==> src/rtl/background_writer_pkg.sv <==
// Screen geometry, address width and shared types for the 1bpp background bitmap writer.
package bg_pkg;

  localparam int SCREEN_W = 640;
  localparam int SCREEN_H = 480;
  localparam int ADDR_W   = 19;

  typedef logic [9:0] coord_t;

  typedef enum logic [1:0] {
    IDLE,
    STREAM,
    DONE
  } bgw_state_t;

endpackage

==> src/rtl/background_writer_if.sv <==
// Command, pixel-stream and RAM write-port bundle for background_writer.
// Defining BG_WRITER_FILL_EN adds the fill/fill_color command fields.
interface background_writer_if;
  import bg_pkg::*;

  logic              start;
  coord_t            x0;
  coord_t            y0;
  coord_t            width;
  coord_t            height;
`ifdef BG_WRITER_FILL_EN
  logic              fill;
  logic              fill_color;
`endif
  logic              pix_valid;
  logic              pix_data;
  logic              pix_ready;
  logic              mem_we;
  logic [ADDR_W-1:0] mem_addr;
  logic              mem_data;
  logic              busy;
  logic              done;

`ifdef BG_WRITER_FILL_EN
  modport master (
    output start, x0, y0, width, height, fill, fill_color, pix_valid, pix_data,
    input  pix_ready, mem_we, mem_addr, mem_data, busy, done
  );
  modport slave (
    input  start, x0, y0, width, height, fill, fill_color, pix_valid, pix_data,
    output pix_ready, mem_we, mem_addr, mem_data, busy, done
  );
`else
  modport master (
    output start, x0, y0, width, height, pix_valid, pix_data,
    input  pix_ready, mem_we, mem_addr, mem_data, busy, done
  );
  modport slave (
    input  start, x0, y0, width, height, pix_valid, pix_data,
    output pix_ready, mem_we, mem_addr, mem_data, busy, done
  );
`endif

endinterface

==> src/rtl/background_writer_addr_gen.sv <==
// Rectangle walker: tracks cx/cy and the running row base, and reports the
// RAM address, last-pixel and off-screen status of the current pixel.
module bg_addr_gen
  import bg_pkg::*;
(
  input  logic              clk,
  input  logic              rst_n,
  input  logic              load_i,
  input  logic              step_i,
  input  coord_t            x0_i,
  input  coord_t            y0_i,
  input  coord_t            width_i,
  input  coord_t            height_i,
  output logic [ADDR_W-1:0] addr_o,
  output logic              last_o,
  output logic              clip_o
);

  localparam int AW1 = ADDR_W + 1;

  coord_t x0_q, x0_d, y0_q, y0_d, width_q, width_d, height_q, height_d;
  coord_t cx_q, cx_d, cy_q, cy_d;
  logic [AW1-1:0] rowBase_q, rowBase_d, addrFull;
  logic [10:0]    xSum, ySum;
  logic           rowEnd;

  assign rowEnd   = (cx_q == width_q - 10'd1);
  assign last_o   = rowEnd && (cy_q == height_q - 10'd1);
  assign xSum     = {1'b0, x0_q} + {1'b0, cx_q};
  assign ySum     = {1'b0, y0_q} + {1'b0, cy_q};
  assign addrFull = rowBase_q + AW1'(x0_q) + AW1'(cx_q);
  assign addr_o   = addrFull[ADDR_W-1:0];
  // Rows far below the screen can overflow the row base; those are clipped anyway.
  assign clip_o   = (xSum >= 11'(SCREEN_W)) || (ySum >= 11'(SCREEN_H)) || addrFull[ADDR_W];

  always_comb begin
    x0_d      = x0_q;
    y0_d      = y0_q;
    width_d   = width_q;
    height_d  = height_q;
    cx_d      = cx_q;
    cy_d      = cy_q;
    rowBase_d = rowBase_q;
    if (load_i) begin
      x0_d      = x0_i;
      y0_d      = y0_i;
      width_d   = width_i;
      height_d  = height_i;
      cx_d      = '0;
      cy_d      = '0;
      rowBase_d = AW1'(y0_i) * AW1'(SCREEN_W);
    end else if (step_i) begin
      if (rowEnd) begin
        cx_d      = '0;
        cy_d      = cy_q + 10'd1;
        rowBase_d = rowBase_q + AW1'(SCREEN_W);
      end else begin
        cx_d = cx_q + 10'd1;
      end
    end
  end

  always_ff @(posedge clk or negedge rst_n) begin
    if (!rst_n) begin
      x0_q      <= '0;
      y0_q      <= '0;
      width_q   <= '0;
      height_q  <= '0;
      cx_q      <= '0;
      cy_q      <= '0;
      rowBase_q <= '0;
    end else begin
      x0_q      <= x0_d;
      y0_q      <= y0_d;
      width_q   <= width_d;
      height_q  <= height_d;
      cx_q      <= cx_d;
      cy_q      <= cy_d;
      rowBase_q <= rowBase_d;
    end
  end

endmodule

==> src/rtl/background_writer.sv <==
// Blits a raster-order 1bpp pixel stream into the background RAM with screen clipping.
// Defining BG_WRITER_FILL_EN adds a solid-fill mode that needs no stream.
module background_writer
  import bg_pkg::*;
(
  input  logic                clk,
  input  logic                rst_n,
  background_writer_if.slave  bus
);

  bgw_state_t        state_q;
  logic              pixReady_q, memWe_q, memData_q, busy_q, done_q;
  logic [ADDR_W-1:0] memAddr_q, genAddr;
  logic              startAcc, emptyRect, beat, pixBit, genLast, genClip;

  assign startAcc  = (state_q == IDLE) && bus.start;
  assign emptyRect = (bus.width == '0) || (bus.height == '0);

`ifdef BG_WRITER_FILL_EN
  logic fillMode_q, fillColor_q;
  // Fill mode writes one pixel every STREAM cycle and never handshakes.
  assign beat   = (state_q == STREAM) && (fillMode_q || (pixReady_q && bus.pix_valid));
  assign pixBit = fillMode_q ? fillColor_q : bus.pix_data;
`else
  assign beat   = (state_q == STREAM) && pixReady_q && bus.pix_valid;
  assign pixBit = bus.pix_data;
`endif

  bg_addr_gen u_addr_gen (
    .clk      (clk),
    .rst_n    (rst_n),
    .load_i   (startAcc),
    .step_i   (beat),
    .x0_i     (bus.x0),
    .y0_i     (bus.y0),
    .width_i  (bus.width),
    .height_i (bus.height),
    .addr_o   (genAddr),
    .last_o   (genLast),
    .clip_o   (genClip)
  );

  always_ff @(posedge clk or negedge rst_n) begin
    if (!rst_n) begin
      state_q     <= IDLE;
      pixReady_q  <= 1'b0;
      memWe_q     <= 1'b0;
      memAddr_q   <= '0;
      memData_q   <= 1'b0;
      busy_q      <= 1'b0;
      done_q      <= 1'b0;
`ifdef BG_WRITER_FILL_EN
      fillMode_q  <= 1'b0;
      fillColor_q <= 1'b0;
`endif
    end else begin
      memWe_q <= beat && !genClip;
      if (beat) begin
        memAddr_q <= genAddr;
        memData_q <= pixBit;
      end
      done_q <= 1'b0;
      case (state_q)
        IDLE: begin
          if (bus.start) begin
            busy_q  <= 1'b1;
            state_q <= emptyRect ? DONE : STREAM;
`ifdef BG_WRITER_FILL_EN
            fillMode_q  <= bus.fill;
            fillColor_q <= bus.fill_color;
            pixReady_q  <= !emptyRect && !bus.fill;
`else
            pixReady_q  <= !emptyRect;
`endif
          end
        end
        STREAM: begin
          if (beat && genLast) begin
            state_q    <= DONE;
            pixReady_q <= 1'b0;
          end
        end
        DONE: begin
          done_q  <= 1'b1;
          busy_q  <= 1'b0;
          state_q <= IDLE;
        end
        default: state_q <= IDLE;
      endcase
    end
  end

  assign bus.pix_ready = pixReady_q;
  assign bus.mem_we    = memWe_q;
  assign bus.mem_addr  = memAddr_q;
  assign bus.mem_data  = memData_q;
  assign bus.busy      = busy_q;
  assign bus.done      = done_q;

endmodule
==> src/flat_wrapper.sv <==
// flat-port wrapper written by rule: the top's interface ports become plain ports
module background_writer_flat import bg_pkg::*;
  (clk, rst_n, bus_start, bus_x0, bus_y0, bus_width, bus_height, bus_pix_valid, bus_pix_data, bus_pix_ready, bus_mem_we, bus_mem_addr, bus_mem_data, bus_busy, bus_done);
  background_writer_if bus_i ();
  input  logic clk;
  input  logic rst_n;
  input wire logic [$bits(bus_i.start)-1:0] bus_start;
  input wire logic [$bits(bus_i.x0)-1:0] bus_x0;
  input wire logic [$bits(bus_i.y0)-1:0] bus_y0;
  input wire logic [$bits(bus_i.width)-1:0] bus_width;
  input wire logic [$bits(bus_i.height)-1:0] bus_height;
  input wire logic [$bits(bus_i.pix_valid)-1:0] bus_pix_valid;
  input wire logic [$bits(bus_i.pix_data)-1:0] bus_pix_data;
  output wire logic [$bits(bus_i.pix_ready)-1:0] bus_pix_ready;
  output wire logic [$bits(bus_i.mem_we)-1:0] bus_mem_we;
  output wire logic [$bits(bus_i.mem_addr)-1:0] bus_mem_addr;
  output wire logic [$bits(bus_i.mem_data)-1:0] bus_mem_data;
  output wire logic [$bits(bus_i.busy)-1:0] bus_busy;
  output wire logic [$bits(bus_i.done)-1:0] bus_done;
  assign bus_i.start = bus_start;
  assign bus_i.x0 = bus_x0;
  assign bus_i.y0 = bus_y0;
  assign bus_i.width = bus_width;
  assign bus_i.height = bus_height;
  assign bus_i.pix_valid = bus_pix_valid;
  assign bus_i.pix_data = bus_pix_data;
  assign bus_pix_ready = bus_i.pix_ready;
  assign bus_mem_we = bus_i.mem_we;
  assign bus_mem_addr = bus_i.mem_addr;
  assign bus_mem_data = bus_i.mem_data;
  assign bus_busy = bus_i.busy;
  assign bus_done = bus_i.done;
  background_writer u_core (.clk(clk), .rst_n(rst_n), .bus(bus_i));
endmodule
==> config.mk <==
export PLATFORM = asap7
export DESIGN_NAME = background_writer_flat
export DESIGN_NICKNAME = d
export VERILOG_FILES = /design/src/rtl/background_writer_pkg.sv /design/src/rtl/background_writer_if.sv /design/src/rtl/background_writer_addr_gen.sv /design/src/rtl/background_writer.sv /design/src/flat_wrapper.sv
export SDC_FILE = /design/constraint.sdc
export NUM_CORES = 1
export LEC_CHECK = 0
export BUFFER_PORTS_ARGS = -buffer_cell BUFx2_ASAP7_75t_R
export CORE_UTILIZATION = 24
export CORNER = BC
export CTS_BUF_LIST = BUFx4_ASAP7_75t_R
export DETAILED_ROUTE_END_ITERATION = 7
export MAX_ROUTING_LAYER = M5
export SLEW_MARGIN = 20
export SYNTH_ARGS = -nofsm -noshare
export SYNTH_HDL_FRONTEND = slang
export SYNTH_SLANG_ARGS = --single-unit
==> constraint.sdc <==
# times in ps, capacitances in fF
create_clock -name clk -period 674 [get_ports clk]
set_input_delay 67.4 -clock clk [delete_from_list [all_inputs] [get_ports clk]]
set_output_delay 67.4 -clock clk [all_outputs]
set_load 10 [all_outputs]
Word level (Yosys, flattened, before mapping)

Index checks and enable logic that the tools add are counted.

$add $sub $neg: 9
Multiply operators: 1
Order comparisons: 2
Eq/ne operators: 6
Muxes and demuxes: 19
Reduce and logical (&&, ||, !) cells: 22

Operators with widths:

| kind                     | number |
|---|---|
| $mux W10                 | 6 |
| $mux W20                 | 3 |
| $add A20 B10 Y20         | 2 |
| $add A10 B10 Y11         | 2 |
| $add A10 B1 Y10 const B  | 2 |
| $add A20 B10 Y20 const B | 1 |
| $eq A10 B10 Y1           | 2 |
| $logic_not A10 Y1        | 2 |
| $sub A10 B1 Y10 const B  | 2 |
| $mul A10 B3 Y13 const B  | 1 |
| $ge A11 B10 Y1 const B   | 1 |
| $ge A11 B9 Y1 const B    | 1 |
| $reduce_bool A2 Y1       | 4 |
| $logic_and A1 B1 Y1      | 6 |
| $mux W2                  | 3 |
| $reduce_and A2 Y1        | 3 |
| $mux W1                  | 4 |
| $ne A2 B2 Y1 const B     | 2 |
| $pmux W1 S2              | 2 |
| $pmux W2 S2              | 1 |
| $logic_or A1 B1 Y1       | 3 |
| $reduce_and A3 Y1        | 1 |
| $eq A2 B1 Y1 const B     | 1 |
| $eq A2 B2 Y1 const B     | 1 |
| other kinds (2)          | 3 |

Bits in registers: 106
Input port bits: 45
Output and inout port bits: 24
Word-level logic and storage cells: 73

Longest topological paths before layout

Gate-level depths: netlist (run 1).

Depth after elaboration: 6
Gate-level depth with buffers: 12

Modules after synthesis

From an unflattened synthesis (run 1), not the netlist that was laid out.

Cells, all modules: 817
Area total of the unflattened synthesis: 109.802 um^2

By module, submodules not included:

| module            | instances | cells an instance | area each (um^2) |
|---|---|---|---|
| bg_addr_gen       | 1         | 698               | 92.656 |
| background_writer | 1         | 119               | 17.146 |

Least setup slack after synthesis (run 1)

OpenSTA, ideal clock, no wires.

Kind: register -> register
Start: reg u_core.u_addr_gen.cx_q[8]
End: reg u_core.memAddr_q[18], in the netlist u_core.bus.mem_addr[18]
Arrival: 349.7 ps
Required time: 659.2 ps
Slack: 309.5 ps
Cell stages (with the launch flop): 11
Buffers on the path: 0
Period minus slack after synthesis: 364.5 ps
Cell sequence: DFFASRHQNx1 -> INVx1 -> FAx1 -> XOR2x2 -> NAND3x1 -> OR3x1 -> OA211x2 -> OR4x1 -> OR4x1 -> XOR2x2 -> AO21x1

Cells in the longest elaborated chain, start to end: 1

Ends and longest elaborated chain:

| element                | line                             | source |
|---|---|---|
| from (decl)            | background_writer_addr_gen.sv:22 | `coord_t cx_q, cx_d, cy_q, cy_d;` |
| from (signal assigned) | background_writer_addr_gen.sv:69 | `cx_q <= '0;` |
| from (signal assigned) | background_writer_addr_gen.sv:77 | `cx_q <= cx_d;` |
| $add A20 B10 Y20       | background_writer_addr_gen.sv:31 | `assign addrFull = rowBase_q + AW1'(x0_q) + AW1'(cx_q);` |
| to (signal assigned)   | background_writer.sv:59          | `memAddr_q <= genAddr;` |
| to (decl)              | background_writer.sv:13          | `logic [ADDR_W-1:0] memAddr_q, genAddr;` |

No other way between the ends.
A chain may end at the register's enable or synchronous reset.

Worst setup path in the final report (run 1)

Ends and elaborated chain as after synthesis.

==> results.md, run 1 <==
- PortBufs: 68
- GRT overflow: 0
- Area grow syn2layout: 10.5%
- Max Clock Skew: around 5.1 ps
- Clock Path Buffers: 2
- Starting DRT DRC Count: 167
- Slowest cell on the critical path: FAx1
- Setup CP Type: flop to flop
- Distinct cell type count after synthesis: 45
- Asr flop ratio synth: 1.00
- Antenna diodes: 0
- Wl on M2: roughly 950 um
- Fin. Hold Viols: 0
- M3 Wirelength: about 1000 um
- Actual slew at the worst max-slew pin: 192 ps
- Setup TNS: 0 ps
- Vias/cell: around 7
- # hold bufs at CTS: 0
- Post-Syn Instances: 795
- DR vias: ~7.4k
- Inst Count DP: between 1k and 1.5k
- Hpwl dp: about 1700 um
- GP Congestion: 0.590
- Clk root buf: BUFx4
- CP Data Arrival Time: 428 ps
- Max stage delay on crit path: around 73 ps
- Worst-skew pair later-pin latency: around 52 ps
- P per Cell Area: between 10000 and 15000 mW/mm2
- Count leader, synth: DFFASRHQNx1
- R2r endpoint: u_core.bus.mem_addr[18]
- Max_cap viols: 0
- Tcrit/Tclk final: 0.579
- Pins Over Slew Limit: 0
- Outcome: completed
- # fillers: just under 2k
- Tot GR Track Use: 0.0646
- Mapped Area: about 110 um2
- Antenna-violating nets left: 0
- Clock slew at reported path FFs: 25 ps
- Startpoint Class: flop
- Synth Flop Type: DFFASRHQNx1
- Die height: 23.2 um
- Hold WC Path Type: input pin to flop
- Flops & latches, synth: between 90 and 100
- Core ar.: about 440 um2
- Warnings, synthesis: 1
- Max FO, Critical Path: 6
- Top post-synthesis cells by count: DFFASRHQNx1, AO21x1, INVx1, NOR2x1, AND2x2
- Final wirelength: approximately 2200 um
- Hold Path Cell Cnt: 2
- CTS H-Tree Depth: 3
- Top routing layer in use: M5
- Min-delay src: bus_x0[2]
- Chip width: 23.2 um
- Leakage: about 63 nW
- Setup violators final: 0
- CP Data Required Time: 711 ps
- Share of the synthesized area in the top cell type: 0.349
- Share of cells above drive strength 1: 0.339
- CTS tree: done
- CTS resizes: 0
- Largest net degree at the start of global routing: 55
- Clock sinks: between 90 and 100
- Area leader, netlist: DFFASRHQNx1
- Post-CTS setup repair buffer count: 0
- Hold Path End: u_core.u_addr_gen.x0_q[2]
- DRC violations left: 0
- CTS Buf Count: 9
- RSZ-0062 raised after global routing: false
- Row count: 78
- Sequential share of the synthesized area: 0.349
- Synth Area per Inst: about 0.14 um2
- CP endpoint kind: flop
- First-pass GRT wire length: 3450 um
- Ranking of synthesized cells by area: DFFASRHQNx1, AO21x1, XNOR2x2
- Final #Nets: just under 1k
- R2r startpoint: u_core.u_addr_gen.cx_q[8]
- Worst R2R Path Depth: 10
- Min cycle time layout: roughly 390 ps
- Max IR drop VDD: slightly above 3 mV
- Starting Density: 0.242
- # IOs: a little under 70
- WL M4: around 160 um
- TritonRoute pass-1 iters: 4
- Wire per inst: ~2 um
- Setup slack, reg-to-reg: between 200 and 300 ps
- Worst-path cell chain: INVx1 -> FAx1 -> XOR2x2 -> NAND3x1 -> OR3x1 -> OA211x2 -> OR4x1 -> OR4x1 -> XOR2x2 -> AO21x1
- Die Area: 536 um2
- Slew HR: 0.401
- Vias in the first global route: ~6.7k
- Max Fclk: approximately 2600 MHz
- Final Non-Filler Cells: 1082
-- cell families after synthesis --
group	after synthesis	synth area share
and+or+nand+nor	260	0.225
AOI/OAI and AO/OA	208	0.209
buffers and inverters	127	0.0684
DFF	99	0.349
xor gates and xnor gates	78	0.117
adders and majority gates	22	0.0309
other	1	0.000407
-- report_power, final --
part	leakage, nW	total, W	internal (W)	switching (W)
clock	0.946	0.000113	0.0000361	0.0000769
sequential	11.1	0.000456	0.000327	0.000128
combinational	51.0	0.000795	0.000394	0.000401
total	63.0	0.00136	0.000758	0.000606
-- critical path: cells and delay by family, from the launching register on --
family                   cells  cell delay, ps
AO/OA/AOI/OAI                2              42
XOR/XNOR                     2              67
adder cells (fa/ha/maj)      1              73
buffers and inverters        1              26
flip-flops                   1              59
AND/OR/NAND/NOR              4             107
-- per-layer routing --
| layer | track usage | vias up |
|---|---|---|
| M7 | - | - |
| M6 | - | 0 |
| M5 | 0.0156 | 0 |
| M4 | 0.0176 | 47 |
| M3 | 0.0910 | 275 |
| M2 | 0.120 | 4196 |
| M1 | - | 2850 |
-- through the flow --
stage               hold WS, ps  total power [W]  setup WS (ps)  area (um2)   util
detailed placement         39.1          0.00126            288         118  0.264
floorplan                  36.9          0.00118            310         112      -
global route               22.0          0.00142            269         119  0.267
CTS                        24.2          0.00137            284         119  0.267
finish                     24.9          0.00136            284         119  0.267
global placement           39.7          0.00125            294         118  0.264
-- layout by cell type (no fill, tap or decap), drive strengths merged, types with 5 or more instances in the layout --
cell type / Yosys / final
AND2: 53 / 53
OAI21: 17 / 17
TIEHI: 1 / 99
OA211: 19 / 19
INV: 76 / 80
AO21: 90 / 90
AOI21: 8 / 8
OA21: 35 / 35
AO32: 8 / 8
AO221: 5 / 5
OR5: 5 / 5
XNOR2: 52 / 52
AND3: 20 / 20
DFFASRHQN: 99 / 99
OR4: 26 / 26
FA: 6 / 6
OR3: 29 / 29
BUF: 51 / 80
NOR2: 54 / 54
AO22: 6 / 6
NAND2: 34 / 34
XOR2: 26 / 26
MAJ: 16 / 16
OR2: 21 / 21
AND4: 8 / 8
-- layout make-up --
| cell class | instances | area [um2] | area share |
|---|---|---|---|
| timing repair buffer | 71 | 5.22 | 0.0439 |
| tie | 99 | 4.33 | 0.0365 |
| multi-input combinational | 568 | 62.6 | 0.527 |
| sequential | 99 | 37.5 | 0.316 |
| clock inverter | 4 | 0.350 | 0.00295 |
| clock buffer | 9 | 0.919 | 0.00773 |
| tap | 156 | 4.55 | 0.0383 |
| inverter | 76 | 3.32 | 0.0280 |
-- state kept, by name (all words and copies together) (netlist names) --
| signal | flops |
|---|---|
| u_core.bus.busy | 1 |
| u_core.bus.done | 1 |
| u_core.bus.mem_addr | 19 |
| u_core.bus.mem_data | 1 |
| u_core.bus.mem_we | 1 |
| u_core.bus.pix_ready | 1 |
| u_core.state_q | 2 |
| u_core.u_addr_gen.cx_q | 10 |
| u_core.u_addr_gen.cy_q | 10 |
| u_core.u_addr_gen.height_q | 10 |
| u_core.u_addr_gen.rowBase_q | 13 |
| u_core.u_addr_gen.width_q | 10 |
| u_core.u_addr_gen.x0_q | 10 |
| u_core.u_addr_gen.y0_q | 10 |
-- worst max-delay path by stage --
stage | startpoint | to | slack (ps) | cells past startpoint
after detailed placement | u_core.u_addr_gen.cx_q[8] | u_core.bus.mem_addr[18] | 288 | 10
after CTS | u_core.u_addr_gen.cx_q[8] | u_core.bus.mem_addr[18] | 284 | 10
after global placement | u_core.u_addr_gen.cx_q[8] | u_core.bus.mem_addr[18] | 294 | 10
after global routing | u_core.u_addr_gen.cx_q[8] | u_core.bus.mem_addr[18] | 269 | 10
final | u_core.u_addr_gen.cx_q[8] | u_core.bus.mem_addr[18] | 284 | 10
after floorplan | u_core.u_addr_gen.cx_q[8] | u_core.bus.mem_addr[18] | 310 | 10
Note: power is estimated with default switching activity, not from simulation.
==> run 2: changes to the inputs <==
--- a/config.mk
+++ b/config.mk
@@ -5,6 +5,7 @@
 export SDC_FILE = /design/constraint.sdc
 export NUM_CORES = 1
 export LEC_CHECK = 0
+export ABC_AREA = 1
 export BUFFER_PORTS_ARGS = -buffer_cell BUFx2_ASAP7_75t_R
 export CORE_UTILIZATION = 24
 export CORNER = BC
==> constraint.sdc (replaced) <==
# times in ps, capacitances in fF
create_clock -name clk -period 390 [get_ports clk]
set_input_delay 39 -clock clk [delete_from_list [all_inputs] [get_ports clk]]
set_output_delay 39 -clock clk [all_outputs]
set_load 10 [all_outputs]
==> results.md, run 2 <==
- Worst-skew pair later-pin latency: ~52 ps
- First-pass GRT wire length: ~4000 um
- Post-Syn Instances: 970
- Tot GR Track Use: 0.0644
- Combinational fraction of design power: 0.140
- RSZ-0062 raised after global routing: false
- Top Usage Layer GRT: M2
- Most common cell after layout, fill and taps aside: INVx1
- Outcome: completed
- Min cycle time layout: ~320 ps
- Slowest cell on the critical path: DFFASRHQNx1
- CTS tree: done
- CTS H-Tree Depth: 3
- P_int: ~0.00037 W
- Vias in the first global route: 7733
- Asr flop ratio synth: 1.00
- M4 global-route usage: 0.0105
- Max IR drop VDD: about 1.7 mV
- Seq pwr share: 0.478
- CTS resizes: 0
- PortBufs: between 60 and 70
- Mapped Area: roughly 120 um2
- DR vias: 8132
- CP endpoint kind: flop
- Area grow syn2layout: 13.1%
- Antenna diodes: 0
- Flops & latches, synth: between 90 and 100
- Sw Pwr: between 0.00015 and 0.0002 W
- Clock Path Buffers: 2
- Count leader, synth: INVx1
- Share of the synthesized area in the top cell type: 0.308
- Max FO, Critical Path: 5
- Startpoint Class: flop
- Most frequent cells in the layout: INVx1, NOR2x1, AO21x1
- # IOs: 69
- Max Clock Skew: around 4.7 ps
- Setup TNS: 0 ps
- Warnings, synthesis: 1
- Wire per inst: approximately 1.8 um
- Final wirelength: roughly 2400 um
- Max stage delay on crit path: about 59 ps
- Hpwl dp: about 1900 um
- Distinct cell type count after synthesis: 37
- Hold WC Path Type: input pin to asynchronous set/reset pin
- DRC violations left: 0
- Row count: a little over 80
- Starting Density: 0.242
- Antenna-violating nets left: 0
- Synth Flop Type: DFFASRHQNx1
- Routing usage on M3: 0.0951
- # fillers: roughly 2.3k
- Grt M2 use: 0.120
- WL M4: 89 um
- Core ar.: 503 um2
- GP Congestion: roughly 0.58
- Slew HR: 0.513
- Worst-path cell chain: INVx1 -> FAx1 -> XOR2x2 -> INVx1 -> NOR2x1 -> AOI21x1 -> OAI21x1 -> AOI21x1 -> NOR2x1 -> XOR2x2 -> AO21x1
- Die height: roughly 25 um
- Clk root buf: BUFx4
- Max_cap viols: 0
- Largest net degree at the start of global routing: between 90 and 100
- Vias/cell: 6.16
- Chip width: 24.5 um
- CP Data Arrival Time: about 360 ps
- Die Area: about 600 um2
- Setup CP Type: flop to flop
- Switching Fraction: 0.332
- Final #Nets: about 1.2k
- Wl on M2: about 1100 um
- Clock slew at reported path FFs: between 20 and 25 ps
- WHS: about 2.5 ps
- Area leader, netlist: DFFASRHQNx1
- Max reg flops: 19
- Ranking of synthesized cells by area: DFFASRHQNx1, NOR2x1, XOR2x2
- Starting DRT DRC Count: ~130
- Clock group share of total power: 0.383
- Leakage: ~84 nW
- TritonRoute pass-1 iters: 4
- Synth Area per Inst: about 0.13 um2
- Max Fclk: slightly above 3000 MHz
- Pins Over Slew Limit: 0
- CTS Buf Count: 9
- Setup slack, reg-to-reg: approximately 67 ps
- Clock sinks: just under 100
- Sequential share of the synthesized area: 0.308
- Fin. Hold Viols: 0
- Share of cells above drive strength 1: 0.238
- Actual slew at the worst max-slew pin: ~160 ps
- Top post-synthesis cells by count: INVx1, NOR2x1, AO21x1, DFFASRHQNx1, NAND2x1
- M3 Wirelength: around 1100 um
- CP Data Required Time: 430 ps
- P per Cell Area: a little over 4000 mW/mm2
- Setup violators final: 0
- Tcrit/Tclk final: 0.827
- GRT overflow: 0
- Final Power: between 0.0005 and 0.0006 W
-- run 2: per-layer routing --
layer  part of all wire  vias up
M1                    -     3339
M2                 0.45     4553
M3                 0.48      194
M4                0.038       46
M5                0.038        0
M6                    0        0
M7                    0        -
-- run 2: cells by family after synthesis --
logic type	share of synthesized area
other	0.000359
AO/OA/AOI/OAI	0.229
XOR/XNOR	0.101
AND/OR/NAND/NOR	0.268
buffers and inverters	0.0778
adder cells (fa/ha/maj)	0.0144
flip-flops	0.308
-- run 2: power groups by stage --
stage	Sequential [W]	Clock (W)	Combinational (W)
2_1_floorplan	0.000275	0	0.0000454
3_3_place_gp	0.000275	0	0.0000712
5_1_grt	0.000266	0.000229	0.0000825
4_1_cts	0.000266	0.000218	0.0000783
6_report	0.000266	0.000213	0.0000778
3_5_place_dp	0.000275	0	0.0000715
-- run 2: repair_timing --
| item | in CTS | in global routing |
|---|---|---|
| setup buffers | 0 | 0 |
| hold endpoints to repair | 31 | 0 |
| hold buffers | 31 | 0 |
-- run 2: critical path, delay by kind of cell, from the launching register on --
family	cells	cell delay, ps
adders and majority gates	1	53
AOI/OAI and AO/OA	4	51
xor gates and xnor gates	2	65
DFF	1	59
and+or+nand+nor	2	34
buffers and inverters	2	45
-- run 2: cell type report --
cell class | instances | area, um2 | share of cell area
Multi-Input combinational cell | 687 | 74.7 | 0.543
Sequential cell | 99 | 37.5 | 0.273
Timing Repair Buffer | 108 | 8.12 | 0.0590
Inverter | 146 | 6.40 | 0.0465
Tap cell | 166 | 4.84 | 0.0352
Tie cell | 99 | 4.33 | 0.0315
Clock buffer | 10 | 1.02 | 0.00741
Clock inverter | 6 | 0.714 | 0.00519
-- run 2: worst paths after layout --
check	start	to	cells past startpoint
worst max-delay path	u_core.u_addr_gen.cx_q[8]	u_core.bus.mem_addr[13]	11
worst min-delay path	rst_n	u_core.bus.mem_addr[15]	1
worst max register to register	u_core.u_addr_gen.cx_q[8]	u_core.bus.mem_addr[13]	11
worst min register to register	u_core.bus.mem_addr[6]	u_core.bus.mem_addr[6]	1
max in group asynchronous	rst_n	u_core.u_addr_gen.height_q[0]	2
min in group clk	bus_y0[7]	u_core.u_addr_gen.y0_q[7]	2
-- run 2: stage by stage --
| step | std cells | utilization | worst slack, ps | instance area, um2 |
|---|---|---|---|---|
| floorplan | 1068 | - | 90.5 | 126 |
| global placement | 1274 | 0.266 | 75.2 | 134 |
| detailed placement | 1274 | 0.266 | 69.4 | 134 |
| CTS | 1321 | 0.273 | 65.2 | 138 |
| global route | 1321 | 0.273 | 49.6 | 138 |
| finish | 1321 | 0.273 | 67.3 | 138 |
==> run 3: changes to the inputs <==
==> constraint.sdc (replaced) <==
# times in ps, capacitances in fF
create_clock -name clk -period 330 [get_ports clk]
set_input_delay 33 -clock clk [delete_from_list [all_inputs] [get_ports clk]]
set_output_delay 33 -clock clk [all_outputs]
set_load 10 [all_outputs]
==> results.md, run 3 (synthesis results as in run 2) <==
- Worst-path cell chain: INVx1 -> FAx1 -> XOR2x2 -> INVx1 -> NOR2x1 -> AOI21x1 -> OAI21x1 -> AOI21x1 -> NOR2x1 -> XOR2x2 -> AO21x1
- CTS resizes: 0
- GP Congestion: between 0.5 and 0.6
- Vias in the first global route: roughly 7.9k
- Max_cap viols: 0
- Most frequent cells in the layout: INVx1, NOR2x1, BUFx2
- Max Clock Skew: about 4.4 ps
- Pins Over Slew Limit: 0
- CP Data Arrival Time: ~340 ps
- Min cycle time layout: just over 300 ps
- RSZ-0062 raised after global routing: false
- Wire per inst: 1.78 um
- Max FO, Critical Path: 5
- Starting Density: 0.242
- Slowest cell on the critical path: FAx1
- Die Area: approximately 600 um2
- Leakage: around 85 nW
- GRT overflow: 0
- First-pass GRT wire length: approximately 3900 um
- Vias/cell: just over 6
- DR vias: about 8.3k
- Worst Setup SP: u_core.u_addr_gen.cx_q[8]
- DRC violations left: 0
- Setup CP Type: flop to flop
- Hold WC Path Type: input pin to flop
- Antenna diodes: 0
- Clock slew at reported path FFs: about 25 ps
- Tcrit/Tclk final: 0.918
- Worst R2R Path Depth: 11
- Clock sinks: just under 100
- P per Cell Area: 4660 mW/mm2
- Max IR drop VDD: between 2 and 2.5 mV
- Chip width: about 25 um
- Antenna-violating nets left: 0
- Setup violators final: 0
- CP endpoint kind: flop
- PortBufs: 68
- Outcome: completed
- Worst-skew pair later-pin latency: 51 ps
- Post-CTS setup repair buffer count: 0
- Max Fclk: ~3300 MHz
- CTS H-Tree Depth: 3
- Setup TNS: 0 ps
- Actual slew at the worst max-slew pin: 140 ps
- Final wirelength: about 2400 um
- Hold Path Cell Cnt: 3
- Tot GR Track Use: 0.0644
- Clk root buf: BUFx4
- TritonRoute pass-1 iters: 3
- Hpwl dp: ~2000 um
- CP Data Required Time: approximately 370 ps
- CTS tree: done
- # hold bufs at CTS: 37
- Largest net degree at the start of global routing: 60
- Die height: about 25 um
- Min-delay src: bus_x0[1]
- Post-route cell area: approximately 140 um2
- Starting DRT DRC Count: 186
- Max stage delay on crit path: 54 ps
- R2r endpoint: u_core.bus.mem_addr[13]
- CTS Buf Count: 9
- Startpoint Class: flop
- Slew HR: 0.561
- Clock Path Buffers: 2
- Final core occ: 0.276
- Max reg flops: 19
- Hold Path End: u_core.u_addr_gen.x0_q[1]
- Cell Area, Placed: between 100 and 150 um2
- Fin. Hold Viols: 0
- Final #Nets: around 1.2k
- # IOs: 69
- Setup slack, reg-to-reg: ~27 ps
- Area grow syn2layout: 14.2%
- Most common cell after layout, fill and taps aside: INVx1
- Share of cells above drive strength 1: 0.251
- Core ar.: 503 um2
- R2r startpoint: u_core.u_addr_gen.cx_q[8]
- # fillers: 2293
- Row count: 83
run 3: how the worst max path moves through the flow:
stage	to
2_1_floorplan	u_core.bus.mem_addr[13]
3_5_place_dp	u_core.bus.mem_addr[13]
4_1_cts	u_core.bus.mem_addr[13]
3_3_place_gp	u_core.u_addr_gen.rowBase_q[18]
5_1_grt	u_core.bus.mem_addr[13]
6_report	u_core.bus.mem_addr[13]
run 3: worst max-delay path: cells and delay by family (launching register included):
family / cells / cell delay (ps)
and+or+nand+nor: 2 / 34
adders and majority gates: 1 / 54
xor gates and xnor gates: 2 / 65
AOI/OAI and AO/OA: 4 / 51
DFF: 1 / 46
buffers and inverters: 2 / 38
run 3: metrics by stage:
step / instances / worst slack, ps / hold slack, ps / total power [W]
finish: 1341 / 27.2 / 3.49 / 0.000649
floorplan: 1068 / 30.5 / 16.1 / 0.000379
detailed placement: 1286 / 30.6 / 39.9 / 0.000410
global route: 1341 / 15.9 / 0.0342 / 0.000674
global placement: 1286 / 36.7 / 39.4 / 0.000409
CTS: 1337 / 26.1 / 0.246 / 0.000656
run 3: power breakdown:
part,internal (W),switching [W],total (W)
Combinational,0.0000434,0.0000514,0.0000949
Clock,0.0000763,0.000163,0.000240
Sequential,0.000314,0,0.000314
Total,0.000434,0.000215,0.000649
run 3: area by class of cell:
cell class	count	area, um2	share of cell area
Clock buffer	9	0.919	0.00660
Timing Repair Buffer	130	9.90	0.0712
Inverter	146	6.40	0.0460
Sequential cell	99	37.5	0.270
Clock inverter	5	0.452	0.00325
Tap cell	166	4.84	0.0348
Multi-Input combinational cell	687	74.7	0.537
Tie cell	99	4.33	0.0311
run 3: layer usage:
layer	global-route usage	vias to the layer above	wire length (um)
M3	0.0991	281	1160
M6	-	0	0
M2	0.120	4607	1050
M5	0.0107	0	57
M1	-	3381	-
M7	-	-	0
M4	0.0109	39	130
